--- src/rtl/cpu_regfile.sv ---
// Architectural register block for the Nandy CPU: general registers with two read
// ports, a sequenced stack pointer with sticky flags, carry, output latch and input sync.
module cpu_regfile #(
    parameter int               WIDTH       = 8,
    parameter int               NREGS       = 4,
    parameter int               AW          = $clog2(NREGS),
    parameter logic [WIDTH-1:0] SP_RESET    = '0,
    parameter logic [WIDTH-1:0] SP_LIMIT    = {1'b1, {(WIDTH-1){1'b0}}},
    parameter int               BYPASS      = 1,
    parameter int               SYNC_STAGES = 2
) (
    input  logic             clk,
    input  logic             rst_n,
    input  logic [AW-1:0]    ra_addr,
    output logic [WIDTH-1:0] ra_data,
    input  logic [AW-1:0]    rb_addr,
    output logic [WIDTH-1:0] rb_data,
    input  logic             wr_en,
    input  logic [AW-1:0]    wr_addr,
    input  logic [WIDTH-1:0] wr_data,
    input  logic [1:0]       sp_op,
    input  logic [WIDTH-1:0] sp_load,
    output logic [WIDTH-1:0] sp,
    output logic [WIDTH-1:0] sp_addr,
    output logic             sp_ovf,
    output logic             sp_unf,
    input  logic             flag_clr,
    input  logic             carry_we,
    input  logic             carry_in,
    output logic             carry,
    input  logic             out_we,
    input  logic [WIDTH-1:0] out_data,
    output logic [WIDTH-1:0] ioout,
    input  logic [WIDTH-1:0] ioin,
    output logic [WIDTH-1:0] ioin_q
);

    typedef enum logic [1:0] {
        SP_HOLD = 2'b00,
        SP_PUSH = 2'b01,
        SP_POP  = 2'b10,
        SP_LOAD = 2'b11
    } sp_op_e;

    localparam logic [WIDTH-1:0] ONE = {{(WIDTH-1){1'b0}}, 1'b1};

    logic [WIDTH-1:0] regs_q [NREGS];
    logic [WIDTH-1:0] sync_q [SYNC_STAGES];
    logic [WIDTH-1:0] sp_q, sp_d;
    logic             ovf_q, ovf_d;
    logic             unf_q, unf_d;
    logic             carry_q;
    logic [WIDTH-1:0] ioout_q;
    logic             wr_ok;
    sp_op_e           op;

    // Addresses past the last register are legal encodings when NREGS is not a power of two.
    assign wr_ok = (int'(wr_addr) < NREGS);
    assign op    = sp_op_e'(sp_op);

    always_comb begin
        // NOTE: every output of a combinational block gets a default first, so no path
        // through the branches leaves it unassigned and a latch is never inferred.
        ra_data = '0;
        if (int'(ra_addr) < NREGS) ra_data = regs_q[ra_addr];
        if ((BYPASS != 0) && wr_en && wr_ok && (wr_addr == ra_addr)) ra_data = wr_data;
    end

    always_comb begin
        rb_data = '0;
        if (int'(rb_addr) < NREGS) rb_data = regs_q[rb_addr];
        if ((BYPASS != 0) && wr_en && wr_ok && (wr_addr == rb_addr)) rb_data = wr_data;
    end

    // sp_addr is the only output that sees sp_op combinationally; sp itself is registered.
    always_comb begin
        sp_d    = sp_q;
        sp_addr = sp_q;
        ovf_d   = ovf_q & ~flag_clr;
        unf_d   = unf_q & ~flag_clr;
        case (op)
            SP_PUSH: begin
                sp_d    = sp_q - ONE;
                sp_addr = sp_q - ONE;
                if (sp_q == SP_LIMIT) ovf_d = 1'b1;
            end
            SP_POP: begin
                sp_d = sp_q + ONE;
                if (sp_q == SP_RESET) unf_d = 1'b1;
            end
            SP_LOAD: sp_d = sp_load;
            default: ;
        endcase
    end

    // NOTE: the register array is reset explicitly because architectural state must
    // read 0 after reset; this forces flops rather than a RAM macro, which is intended.
    always_ff @(posedge clk or negedge rst_n) begin
        if (!rst_n) begin
            for (int i = 0; i < NREGS; i++) regs_q[i] <= '0;
        end else if (wr_en && wr_ok) begin
            // NOTE: sequential state uses non-blocking assignments so every flop samples
            // pre-edge values regardless of statement order.
            regs_q[wr_addr] <= wr_data;
        end
    end

    always_ff @(posedge clk or negedge rst_n) begin
        if (!rst_n) begin
            sp_q    <= SP_RESET;
            ovf_q   <= 1'b0;
            unf_q   <= 1'b0;
            carry_q <= 1'b0;
            ioout_q <= '0;
        end else begin
            sp_q  <= sp_d;
            ovf_q <= ovf_d;
            unf_q <= unf_d;
            if (carry_we) carry_q <= carry_in;
            if (out_we)   ioout_q <= out_data;
        end
    end

    always_ff @(posedge clk or negedge rst_n) begin
        if (!rst_n) begin
            for (int i = 0; i < SYNC_STAGES; i++) sync_q[i] <= '0;
        end else begin
            sync_q[0] <= ioin;
            for (int i = 1; i < SYNC_STAGES; i++) sync_q[i] <= sync_q[i-1];
        end
    end

    assign sp     = sp_q;
    assign sp_ovf = ovf_q;
    assign sp_unf = unf_q;
    assign carry  = carry_q;
    assign ioout  = ioout_q;
    assign ioin_q = sync_q[SYNC_STAGES-1];

endmodule

--- config.mk ---
export PLATFORM = asap7
export DESIGN_NAME = cpu_regfile
export DESIGN_NICKNAME = d
export VERILOG_FILES = /design/src/rtl/cpu_regfile.sv
export SDC_FILE = /design/constraint.sdc
export NUM_CORES = 1
export LEC_CHECK = 0
export BUFFER_PORTS_ARGS = -buffer_cell BUFx2_ASAP7_75t_R
export CAP_MARGIN = 10
export CORE_MARGIN = 1
export CORE_UTILIZATION = 50
export CORNER = BC
export CTS_CLUSTER_SIZE = 8
export DETAILED_ROUTE_END_ITERATION = 8
export PLACE_DENSITY = 0.77
export SYNTH_ARGS = -nofsm -noshare
export SYNTH_HDL_FRONTEND = slang
export SYNTH_SLANG_ARGS = --single-unit
--- constraint.sdc ---
# times in ps, capacitances in fF
create_clock -name clk -period 190 [get_ports clk]
set_input_delay 38 -clock clk [delete_from_list [all_inputs] [get_ports clk]]
set_output_delay 38 -clock clk [all_outputs]
set_load 1 [all_outputs]
== After elaboration in Yosys (flattened, before gate mapping) ==
Index checks and enable logic that the tools add are counted.
Word-level totals
  logic and storage cells: 51
  output and inout port bits: 51
  register bits: 67
  input port bits: 47
Cells by class
  add/subtract/negate cells: 2
  order comparisons: 4
  muxes and demuxes: 17
  bitwise operators: 6
  equal/unequal tests: 6
  reduce and logical (&&, ||, !) cells: 5
Operators with widths (number)
  $mux W8: 8
  $bmux W8 S2: 2
  $bwmux W32: 1
  $pmux W8 S3: 1
  $demux W8 S2: 1
  $ge A3 B3 Y1 const B: 3
  $not A2 Y3: 3
  $add A8 B1 Y8 const B: 1
  $eq A8 B8 Y1 const B: 1
  $logic_not A8 Y1: 1
  $sub A8 B1 Y8 const B: 1
  $eq A2 B2 Y1: 2
  $eq A2 B2 Y1 const B: 2
  $mux W1: 4
  $logic_and A1 B1 Y1: 3
  $lt A3 B1 Y1 const B: 1
  $reduce_bool A3 Y1: 1
  $and A1 B1 Y1: 2
  $eq A2 B1 Y1 const B: 1
  $not A1 Y1: 1

== Depth between registers and ports, before layout ==
Gate-level depths: netlist (run 1).
  depth after elaboration: 6
  mapped depth: 6
  depth with buffers taken out: 4

== Least setup slack after synthesis (run 1) ==
OpenSTA, ideal clock, no wires.
  kind: register to output
  start: reg sp_q[3] (netlist: sp[3])
  end: out sp_addr[7]
  data required time: 152.0 ps
  path buffers: 1
  arrival: 156.6 ps
  slack: -4.6 ps
  stages on the path, launching flop included: 6
  path through: DFFASRHQNx1 > AND4x1 > BUFx6f > AND4x2 > AND2x4 > XNOR2x1
Between the ends
  word-level cells in the longest chain between the ends: 2
RTL lines
  start, declared: RTL line 49  | logic [WIDTH-1:0] sp_q, sp_d;
  start signal, assigned: RTL line 116  | sp_q <= sp_d;
  $sub A8 B1 Y8: RTL line 84  | sp_addr = sp_q - ONE;
  $mux W8: RTL line 81  | case (op)
  end, declared: RTL line 24  | output logic [WIDTH-1:0] sp_addr,
No other way between the ends.

== Final worst setup path (run 1) ==
  start: reg sp_q[0] (netlist: sp[0])
  end: out sp_addr[7]
The elaborated chain is that of the path after synthesis.

==> results.yml, run 1 <==
sta:
  worstMarginPinSlew_ps: 114
  rsz0062_at_grt: "yes"
  slew_violations: 0
  layout_setup_ws_ps: -46.9
  setup_violations: 24
  skew_ps: 3.35
  final.period_utilization: 1.25
  finalHoldViolCount: 0
  fmax_mhz: 4220
  layout_min_cycle_time_ps: 237
  max_slew_margin: 0.645
clock_network:
  cts_buffer_depth: 2
  cts_root_buf: "BUFx4"
  cts.sinks: 67
  cts_tree: "built"
  htreeDepth: 3
  cts_buffers: 9
  clock_latency_ps: 47
  path_clk_slew_ps: 18
layout:
  antenna_cells: 0
  syn2layout_area_growth_pct: 29.5
  fin_util: 0.669
  num-fill-cells: 620
  stdcell_count: 720
  drive_above_1_share: 0.444
  nNetsFinal: 684
worst_hold_path:
  min_to: "carry$_DFFE_PN0P_"
  min_path_type: "primary input to flop"
  hp-start: "carry_in"
  hold_depth: 2
drt:
  wl_per_cell_um: 1.77
  drc: 0
  wl_m4_um: 146
  wl_m3_um: 646
  num_vias: 4674
  topRoutingLayerUsed: "M5"
  drt_first_iter_violations: 90
  drt_first_pass_iters: 3
  viasPerCell: 6.49
  routed_wl_um: 1280
  m2Wirelength_um: 448
  final_antenna_net_count: 0
critical_path:
  cp_max_fo: 3
  critPathKind: "flop to output pin"
  worst_setup_path_end_kind: "output pin"
  r2r-start: "sp[0]$_DFFE_PN0P_"
  critPathLaunchType: "flop"
  worstRegToRegCells: 6
  r2r_end: "sp[6]$_DFFE_PN0P_"
  reg2reg_slack_ps: 8
  worst_ep_required_time_ps: 152
  arrival_ps: 199
placed_design:
  dp_hpwl_um: 876
  portBuffers: 97
  place_inst: 664
  place_ws_ps: -12.3
  place_congestion: 0.524
power:
  p_seq_frac: 0.366
  p_int_mw: 1.07
  power.density_nw_per_um2: 21500
  p_sw_frac: 0.342
  p_leak_nw: 39.1
  p_clk_frac: 0.224
  peakVddDrop_mv: 8.23
  p_comb_frac: 0.411
  switchingPower_mw: 0.556
synthesis:
  synth_comb_area_leader: "compound AO/OA/AOI/OAI gates"
  ys_seq_area_frac: 0.434
  yosys.area_share.simple: 0.213
  synth.distinct_cells: 33
  synth-compound-area-share: 0.216
  yosys_warnings: 1
  synth_fa_ha_area_frac: 0
  yosys.area_share.xor_xnor: 0.0359
  avgSynthCellArea_um2: 0.136
  netlist_area_um2: 58.5
  ys_ff_latch: 67
  synth_cells: 431
global_route:
  overflow: 0
  grt_pass1_wl_um: 2020
  grt_max_degree: 68
  grt_pass1_vias: 4312
  grt_use_total: 0.0946
status:
  violations: "setup timing"
  status: "finished, violations left"
job:
  drv_cap: 0
floorplanning:
  dieWidth_um: 12.8
  rows: 39
  io_pins: 98
  die_h_um: 12.8
  initial_core_util: 0.517
  die_area_um2: 164
  core_area_um2: 113
[worst max path at each step]
stage / end / depth (start not counted) / from
final: sp_addr[7] / 5 / sp[0]$_DFFE_PN0P_
after global routing: sp_addr[7] / 5 / sp[0]$_DFFE_PN0P_
after CTS: sp_addr[7] / 5 / sp[0]$_DFFE_PN0P_
after detailed placement: rb_data[3] / 6 / wr_addr[1]
after global placement: ra_data[6] / 6 / wr_addr[1]
after floorplan: sp_addr[7] / 5 / sp[3]$_DFFE_PN0P_
[synthesized netlist by cell type (all sizes together)]
cell type  instances  area (um2)
DFFASRHQN         67        25.4
INV               59        2.60
NAND2             50        4.37
BUF               39        3.31
AO21              37        3.24
OA21              35        3.57
OA211             33        3.85
NOR2              27        2.36
OR3               23        2.01
AND4               9       0.991
XNOR2              9        1.46
AND2               7       0.671
AND3               6       0.525
AO221              5       0.758
AO32               5       0.583
NOR3               4       0.642
XOR2               4       0.642
OAI21              3       0.350
OR2                2       0.175
OR5                2       0.233
AND5               1       0.292
AOI21              1       0.117
NAND3              1       0.160
OAI22              1       0.146
TIEHI              1      0.0437
[final cells by class]
cell class              count  area (um2)  share of cell area
flip-flops and latches     67        25.4               0.335
tie cells                  67        2.93              0.0387
well taps                  78        2.27              0.0300
clock inverters             5       0.437             0.00577
inverters                  59        2.62              0.0346
multi-input cells         265        27.3               0.360
clock buffers              11        1.17              0.0154
repair buffers            168        13.6               0.180
[kinds of logic (layout without fill, tap and decap cells)]
| logic type | after synthesis | count (layout) |
|---|---|---|
| AOI/OAI and AO/OA | 120 | 120 |
| xor gates and xnor gates | 13 | 13 |
| buffers and inverters | 98 | 243 |
| DFF | 67 | 67 |
| other | 1 | 67 |
| and+or+nand+nor | 132 | 132 |
[metal layers]
metal,vias up,GRT usage
M1,1776,-
M2,2531,0.210
M3,313,0.192
M4,54,0.0347
M5,0,0.0261
M6,0,0
M7,-,0
[registers in the layout, summed over array words and instances (netlist names)]
name / cells
carry: 1
ioin_q: 8
ioout: 8
regs_q: 32
sp: 8
sp_ovf: 1
sp_unf: 1
sync_q: 8
[cells in the final DEF (no fill, tap or decap), drive strengths merged, types with 2 or more instances in the layout]
cell type and instances:
NOR3 4, AO32 5, BUF 179, XNOR2 9, OR2 2, NOR2 27
OR3 23, OA211 33, OR5 2, AND2 7, OAI21 3, AO221 5
AND3 6, TIEHI 67, XOR2 4, AND4 9, NAND2 50, AO21 37
DFFASRHQN 67, INV 64, OA21 35
[what timing repair did]
item,4_1_cts,5_1_grt
gates cloned,0,0
hold buffers,18,6
resized for setup,23,3
pin swaps,32,23
setup endpoints to repair,24,27
setup buffers,14,3
hold endpoints to repair,10,6
[worst max-delay path: stages, from the launching register on]
cell,delay [ps]
DFFASRHQNx1,46
AND4x2,32
AND4x2,30
AND2x4,15
XNOR2x1,15
BUFx3,15
[power groups by stage]
stage          Sequential (mW)  Clock [mW]  Combinational (mW)
5_1_grt                  0.600       0.387               0.697
6_report                 0.596       0.364               0.669
4_1_cts                  0.596       0.371               0.657
3_5_place_dp             0.610           0               0.599
3_3_place_gp             0.608           0               0.594
2_1_floorplan            0.609           0               0.443
[metrics by stage]
step	hold slack, ps	total power [mW]	TNS [ps]	area (um2)
floorplan	21.1	1.05	-1.86	61.4
global placement	30.9	1.20	-158	70.5
detailed placement	31.1	1.21	-185	70.5
CTS	0.0998	1.62	-745	75.0
global route	1.67	1.68	-865	75.7
finish	3.85	1.63	-718	75.7
Note: power is estimated with default switching activity, not from simulation.
==> run 2, diff against run 1 <==
Settings changed: ABC_AREA from default to 1, CORE_UTILIZATION 50 to 51, PLACE_DENSITY 0.77 to 0.78.
==> run 2 against run 1 <==
Effect of this change: the flow finishes with violations (hold timing, setup timing); critical path type unchanged; combinational power up 11%; final area is 4.9% higher; worst hold slack got worse by 7.5 ps; non-clock buffer count grew 17; critical endpoint is now sp_addr[3].
==> results.yml, run 2 <==
sta:
  slew_violations: 0
  skew_ps: 2.37
  layout_setup_ws_ps: -46.2
  fmax_mhz: 4230
  finalHoldViolCount: 2
  tns_ps: -566
  layout_min_cycle_time_ps: 236
  worstMarginPinSlew_ps: 187
  final.period_utilization: 1.24
  rsz0062_at_grt: "yes"
  max_slew_margin: 0.416
  timing.hold.ws_ps: -3.61
  setup_violations: 25
power:
  power.total_mw: 1.76
  peakVddDrop_mv: 10.0
  power.density_nw_per_um2: 22100
  p_sw_frac: 0.363
  p_int_mw: 1.12
  p_seq_frac: 0.336
  switchingPower_mw: 0.638
  p_clk_frac: 0.242
  p_comb_frac: 0.422
  p_leak_nw: 38.7
drt:
  num_vias: 4724
  final_antenna_net_count: 0
  drc: 0
  viasPerCell: 6.12
  wl_per_cell_um: 1.64
  drt_first_pass_iters: 3
  routed_wl_um: 1270
  drt_first_iter_violations: 73
status:
  status: "finished, violations left"
  violations: "hold timing, setup timing"
floorplanning:
  dieWidth_um: 12.9
  rows: 40
  io_pins: 98
  die_h_um: 12.9
  die_area_um2: 167
  initial_core_util: 0.518
  core_area_um2: 118
clock_network:
  cts_buffer_depth: 2
  cts_root_buf: "BUFx4"
  cts.sinks: 67
  path_clk_slew_ps: 18
  htreeDepth: 3
  cts_buffers: 9
  cts_tree: "built"
  clock_latency_ps: 47
synthesis:
  synth_fa_ha_area_frac: 0
  yosysTopAreaCell: "DFFASRHQNx1"
  yosys.area_share.simple: 0.198
  ys_ff_latch: 67
  netlist_area_um2: 61.0
  yosys_warnings: 1
  ys_seq_area_frac: 0.417
  synth.distinct_cells: 33
  synthFlopType: "DFFASRHQNx1"
  synth_cells: 462
  synth-compound-area-share: 0.252
  synth_common_cells: "115 x AO21x1, 73 x NOR2x1, 67 x DFFASRHQNx1, 50 x INVx1, 29 x NAND2x1"
  synth-async-reset-ratio: 1.00
  ys_top_cells_by_area: "DFFASRHQNx1 42%, AO21x1 16%, NOR2x1 10%"
  yosys.area_share.xor_xnor: 0.0191
  avgSynthCellArea_um2: 0.132
  synth_top_cell_area_share: 0.417
  synth_comb_area_leader: "compound AO/OA/AOI/OAI gates"
  yosysMostFrequentCell: "AO21x1"
critical_path:
  worst_ep_required_time_ps: 152
  arrival_ps: 198
  worst_setup_path_end_kind: "output pin"
  critPathKind: "flop to output pin"
  cp_max_fo: 3
  critPathLaunchType: "flop"
  reg2reg_slack_ps: 6
layout:
  layout_commonest_cell: "AO21x1"
  largest_reg_flops: 32
  seq_area_um2: 25.4
  multi_input_area_um2: 28.7
  mostFrequentLayoutCells: "115 x AO21x1, 102 x BUFx2, 78 x BUFx3"
  syn2layout_area_growth_pct: 30.3
  fin_util: 0.675
  antenna_cells: 0
  nNetsFinal: 734
  drive_above_1_share: 0.366
  stdcell_count: 772
  num-fill-cells: 644
  largest_register: "regs_q"
placed_design:
  portBuffers: 97
  dp_hpwl_um: 905
  place_inst: 700
  place_congestion: 0.550
global_route:
  grt_max_degree: 68
  grt_pass1_vias: 4535
  overflow: 0
  grt_use_total: 0.0948
  grt_pass1_wl_um: 2060
job:
  drv_cap: 0
worst_hold_path:
  min_path_type: "primary input to asynchronous set/reset pin"
## run 2: per-layer routing
| layer | track usage | share of wire | wire [um] |
|---|---|---|---|
| M6 | 0 | 0 | 0 |
| M5 | 0.0345 | 0.045 | 57 |
| M4 | 0.0337 | 0.099 | 125 |
| M3 | 0.193 | 0.49 | 627 |
| M2 | 0.204 | 0.36 | 459 |
| M7 | 0 | 0 | 0 |
## run 2: cells by family (layout without fill, tap and decap cells)
kind of cell | after synthesis | after routing
AND/OR/NAND/NOR | 130 | 130
flip-flops | 67 | 67
buffers and inverters | 96 | 260
AO/OA/AOI/OAI | 161 | 161
other | 1 | 67
XOR/XNOR | 7 | 7
## run 2: final timing paths
check	start	end	cells after the start
max reg2reg	sp[2]$_DFFE_PN0P_	sp[7]$_DFFE_PN0P_	10
max in group asynchronous	rst_n	sp[5]$_DFFE_PN0P_	2
min reg2reg	sync_q[15]$_DFF_PN0_	ioin_q[7]$_DFF_PN0_	1
min in group clk	carry_we	carry$_DFFE_PN0P_	2
min	rst_n	regs_q[21]$_DFFE_PN0P_	2
max	sp[0]$_DFFE_PN0P_	sp_addr[3]	6
## run 2: power by group through the flow
stage,Combinational (mW),Sequential (mW),Clock (mW)
6_report,0.742,0.592,0.425
5_1_grt,0.775,0.596,0.446
4_1_cts,0.725,0.591,0.432
3_5_place_dp,0.643,0.607,0
3_3_place_gp,0.637,0.605,0
2_1_floorplan,0.493,0.595,0
## run 2: timing repair
item | in CTS | in global routing
endpoints found under the hold margin | 11 | 7
gates resized for setup | 27 | 1
hold buffers | 19 | 7
setup buffers | 24 | 6
endpoints found under the setup margin | 26 | 26
pin swaps | 25 | 11
## run 2: area by class of cell
class / count / area share
tie cells: 67 / 0.0369
inverters: 59 / 0.0382
clock buffers: 11 / 0.0174
well taps: 80 / 0.0294
multi-input cells: 298 / 0.361
flip-flops and latches: 67 / 0.320
repair buffers: 185 / 0.189
clock inverters: 5 / 0.00881
## run 2: critical path, cell delays in order (launching register included)
cell and delay (ps):
DFFASRHQNx1 50, NAND2x2 19, BUFx3 18, NOR2x1 8, XOR2x2 26, AO21x1 14
BUFx2 14
## run 2: per-stage QoR
step / area [um2] / setup WS [ps]
after floorplan: 63.9 / 2.10
after global placement: 72.4 / -8.56
after detailed placement: 72.4 / -10.3
after CTS: 78.4 / -47.0
after global routing: 79.5 / -54.0
final: 79.5 / -46.2
==> run 3, diff against run 2 <==
Settings changed: CELL_PAD_IN_SITES_DETAIL_PLACEMENT from default to 1, CELL_PAD_IN_SITES_GLOBAL_PLACEMENT from default to 2, CORE_UTILIZATION 51 to 33, GPL_TIMING_DRIVEN from default to 0.
==> run 3 against run 2 <==
Effect of this change: the flow finishes with violations (setup timing); register-to-register slack better by 11 ps; first-iteration DRC count fell by 26%; global-route usage decreased by 1.6 points; via count increased by 2.6%; count of clock-buffer cells in the layout grew 2; clock skew rose by 0.088 ps; fmax shrank 0.89%; non-clock buffer count is 3 higher; critical path depth is the same; final cell count grew 3.0%; core utilization is 23 points lower.
==> results.yml, run 3 (same netlist as run 2, synthesis figures left out) <==
status:
  status: "finished, violations left"
  violations: "setup timing"
placed_design:
  place_congestion: 0.554
  place_inst: 718
  placed_cell_area_um2: 73.4
  dp_hpwl_um: 1070
  portBuffers: 90
drt:
  routed_wl_um: 1530
  wl_per_cell_um: 1.93
  drt_first_pass_iters: 3
  viasPerCell: 6.10
  drt_first_iter_violations: 54
  drc: 0
  num_vias: 4846
  final_antenna_net_count: 0
worst_hold_path:
  min_path_type: "primary input to flop"
  hold_depth: 3
  min_to: "sp[3]$_DFFE_PN0P_"
  hp-start: "sp_load[3]"
sta:
  skew_ps: 2.46
  fmax_mhz: 4200
  finalHoldViolCount: 0
  slew_violations: 0
  rsz0062_at_grt: "yes"
  worstMarginPinSlew_ps: 242
  timing.hold.ws_ps: 5.98
  setup_violations: 25
  layout_setup_ws_ps: -48.3
  final.period_utilization: 1.25
  layout_min_cycle_time_ps: 238
  max_slew_margin: 0.243
floorplanning:
  dieWidth_um: 15.6
  io_pins: 98
  initial_core_util: 0.333
  die_h_um: 15.6
  die_area_um2: 243
  core_area_um2: 183
  rows: 50
power:
  p_sw_frac: 0.357
  peakVddDrop_mv: 4.33
  switchingPower_mw: 0.627
  p_comb_frac: 0.443
  p_seq_frac: 0.333
  p_leak_nw: 40.3
  p_int_mw: 1.13
  power.total_mw: 1.75
  p_clk_frac: 0.224
  power.density_nw_per_um2: 21700
layout:
  nNetsFinal: 737
  syn2layout_area_growth_pct: 32.4
  antenna_cells: 0
  fin_util: 0.441
  largest_register: "regs_q"
  layout_commonest_cell: "BUFx2"
  mostFrequentLayoutCells: "116 x BUFx2, 115 x AO21x1, 73 x NOR2x1"
  stdcell_count: 795
  post-route-cell-area_um2: 80.7
  num-fill-cells: 1241
  drive_above_1_share: 0.370
  largest_reg_flops: 32
critical_path:
  critPathKind: "flop to output pin"
  max_stage_delay_ps: 40
  crit_family: "buffers and inverters"
  path_cells: "BUFx3, INVx3, NOR3x1, XOR2x2, AO21x1, BUFx2"
  r2r_end: "sp[7]$_DFFE_PN0P_"
  worst_ep_required_time_ps: 152
  critPathSlowestCell: "DFFASRHQNx1"
  worstRegToRegCells: 8
  cp_max_fo: 6
  r2r-start: "sp[0]$_DFFE_PN0P_"
  worst-path-buf-inv: 3
  worst_setup_path_end_kind: "output pin"
  arrival_ps: 200
  critPathLaunchType: "flop"
  reg2reg_slack_ps: 17
clock_network:
  path_clk_slew_ps: 16
  cts.sinks: 67
  cts_root_buf: "BUFx4"
  cts_buffer_depth: 2
  cts_tree: "built"
  cts_buffers: 9
  clock_latency_ps: 47
  htreeDepth: 3
job:
  drv_cap: 0
global_route:
  grt_use_total: 0.0788
  grt_pass1_wl_um: 2430
  overflow: 0
  grt_pass1_vias: 4992
  grt_max_degree: 68
[run 3: cell count changes in the layout (fill, tap and decap cells not counted), moves of 2 or more]
| cell | delta |
|---|---|
| BUFx2 | +14 |
| INVx5 | -2 |
| BUFx6f | +4 |
| BUFx3 | -17 |
| BUFx12f | +4 |
[run 3: routing by layer]
layer	routed length, um	share of wire	global-route usage
M2	581	0.38	0.167
M3	750	0.49	0.162
M4	123	0.080	0.0256
M5	75	0.049	0.0308
M6	0	0	0
M7	0	0	0
[run 3: cell type report]
cell class	count	area [um2]	share of cell area
inverters	59	3.06	0.0379
clock inverters	3	0.248	0.00307
repair buffers	151	12.0	0.149
tie cells	67	2.93	0.0363
multi-input cells	298	28.7	0.355
clock buffers	13	1.47	0.0182
flip-flops and latches	67	25.4	0.315
well taps	100	2.92	0.0361
plain buffers	37	4.01	0.0497
[run 3: worst reg2reg max path, delay by kind of cell, from the launching register on]
kind	cells	stage delay, ps
buffers and inverters	2	35
AND/OR/NAND/NOR	4	56
AO/OA/AOI/OAI	2	19
flip-flops	1	50
[run 3: worst max-delay path by stage]
stage	from	endpoint	depth (start not counted)
2_1_floorplan	sp[1]$_DFFE_PN0P_	sp_addr[7]	6
3_3_place_gp	wr_addr[1]	ra_data[5]	9
3_5_place_dp	wr_addr[1]	rb_data[5]	9
4_1_cts	sp[4]$_DFFE_PN0P_	sp_addr[5]	6
5_1_grt	sp[0]$_DFFE_PN0P_	sp_addr[7]	7
6_report	sp[4]$_DFFE_PN0P_	sp_addr[5]	6
[run 3: power by group through the flow]
stage	clock [mW]	sequential (mW)	combinational [mW]
final	0.394	0.584	0.776
after global routing	0.416	0.589	0.810
after CTS	0.403	0.584	0.764
after detailed placement	0	0.604	0.647
after global placement	0	0.603	0.643
after floorplan	0	0.595	0.493
[run 3: through the flow]
| step | setup slack, ps | TNS [ps] |
|---|---|---|
| detailed placement | -24.3 | -456 |
| floorplan | 2.10 | 0 |
| finish | -48.3 | -560 |
| global placement | -22.9 | -428 |
| CTS | -51.0 | -587 |
| global route | -56.7 | -734 |
[run 3: timing repair]
action / in CTS / in global routing
setup endpoints to repair: 24 / 29
hold endpoints to repair: 16 / 3
pin swaps: 30 / 14
setup buffers: 30 / 3
gates resized for setup: 28 / 5
hold buffers: 24 / 4
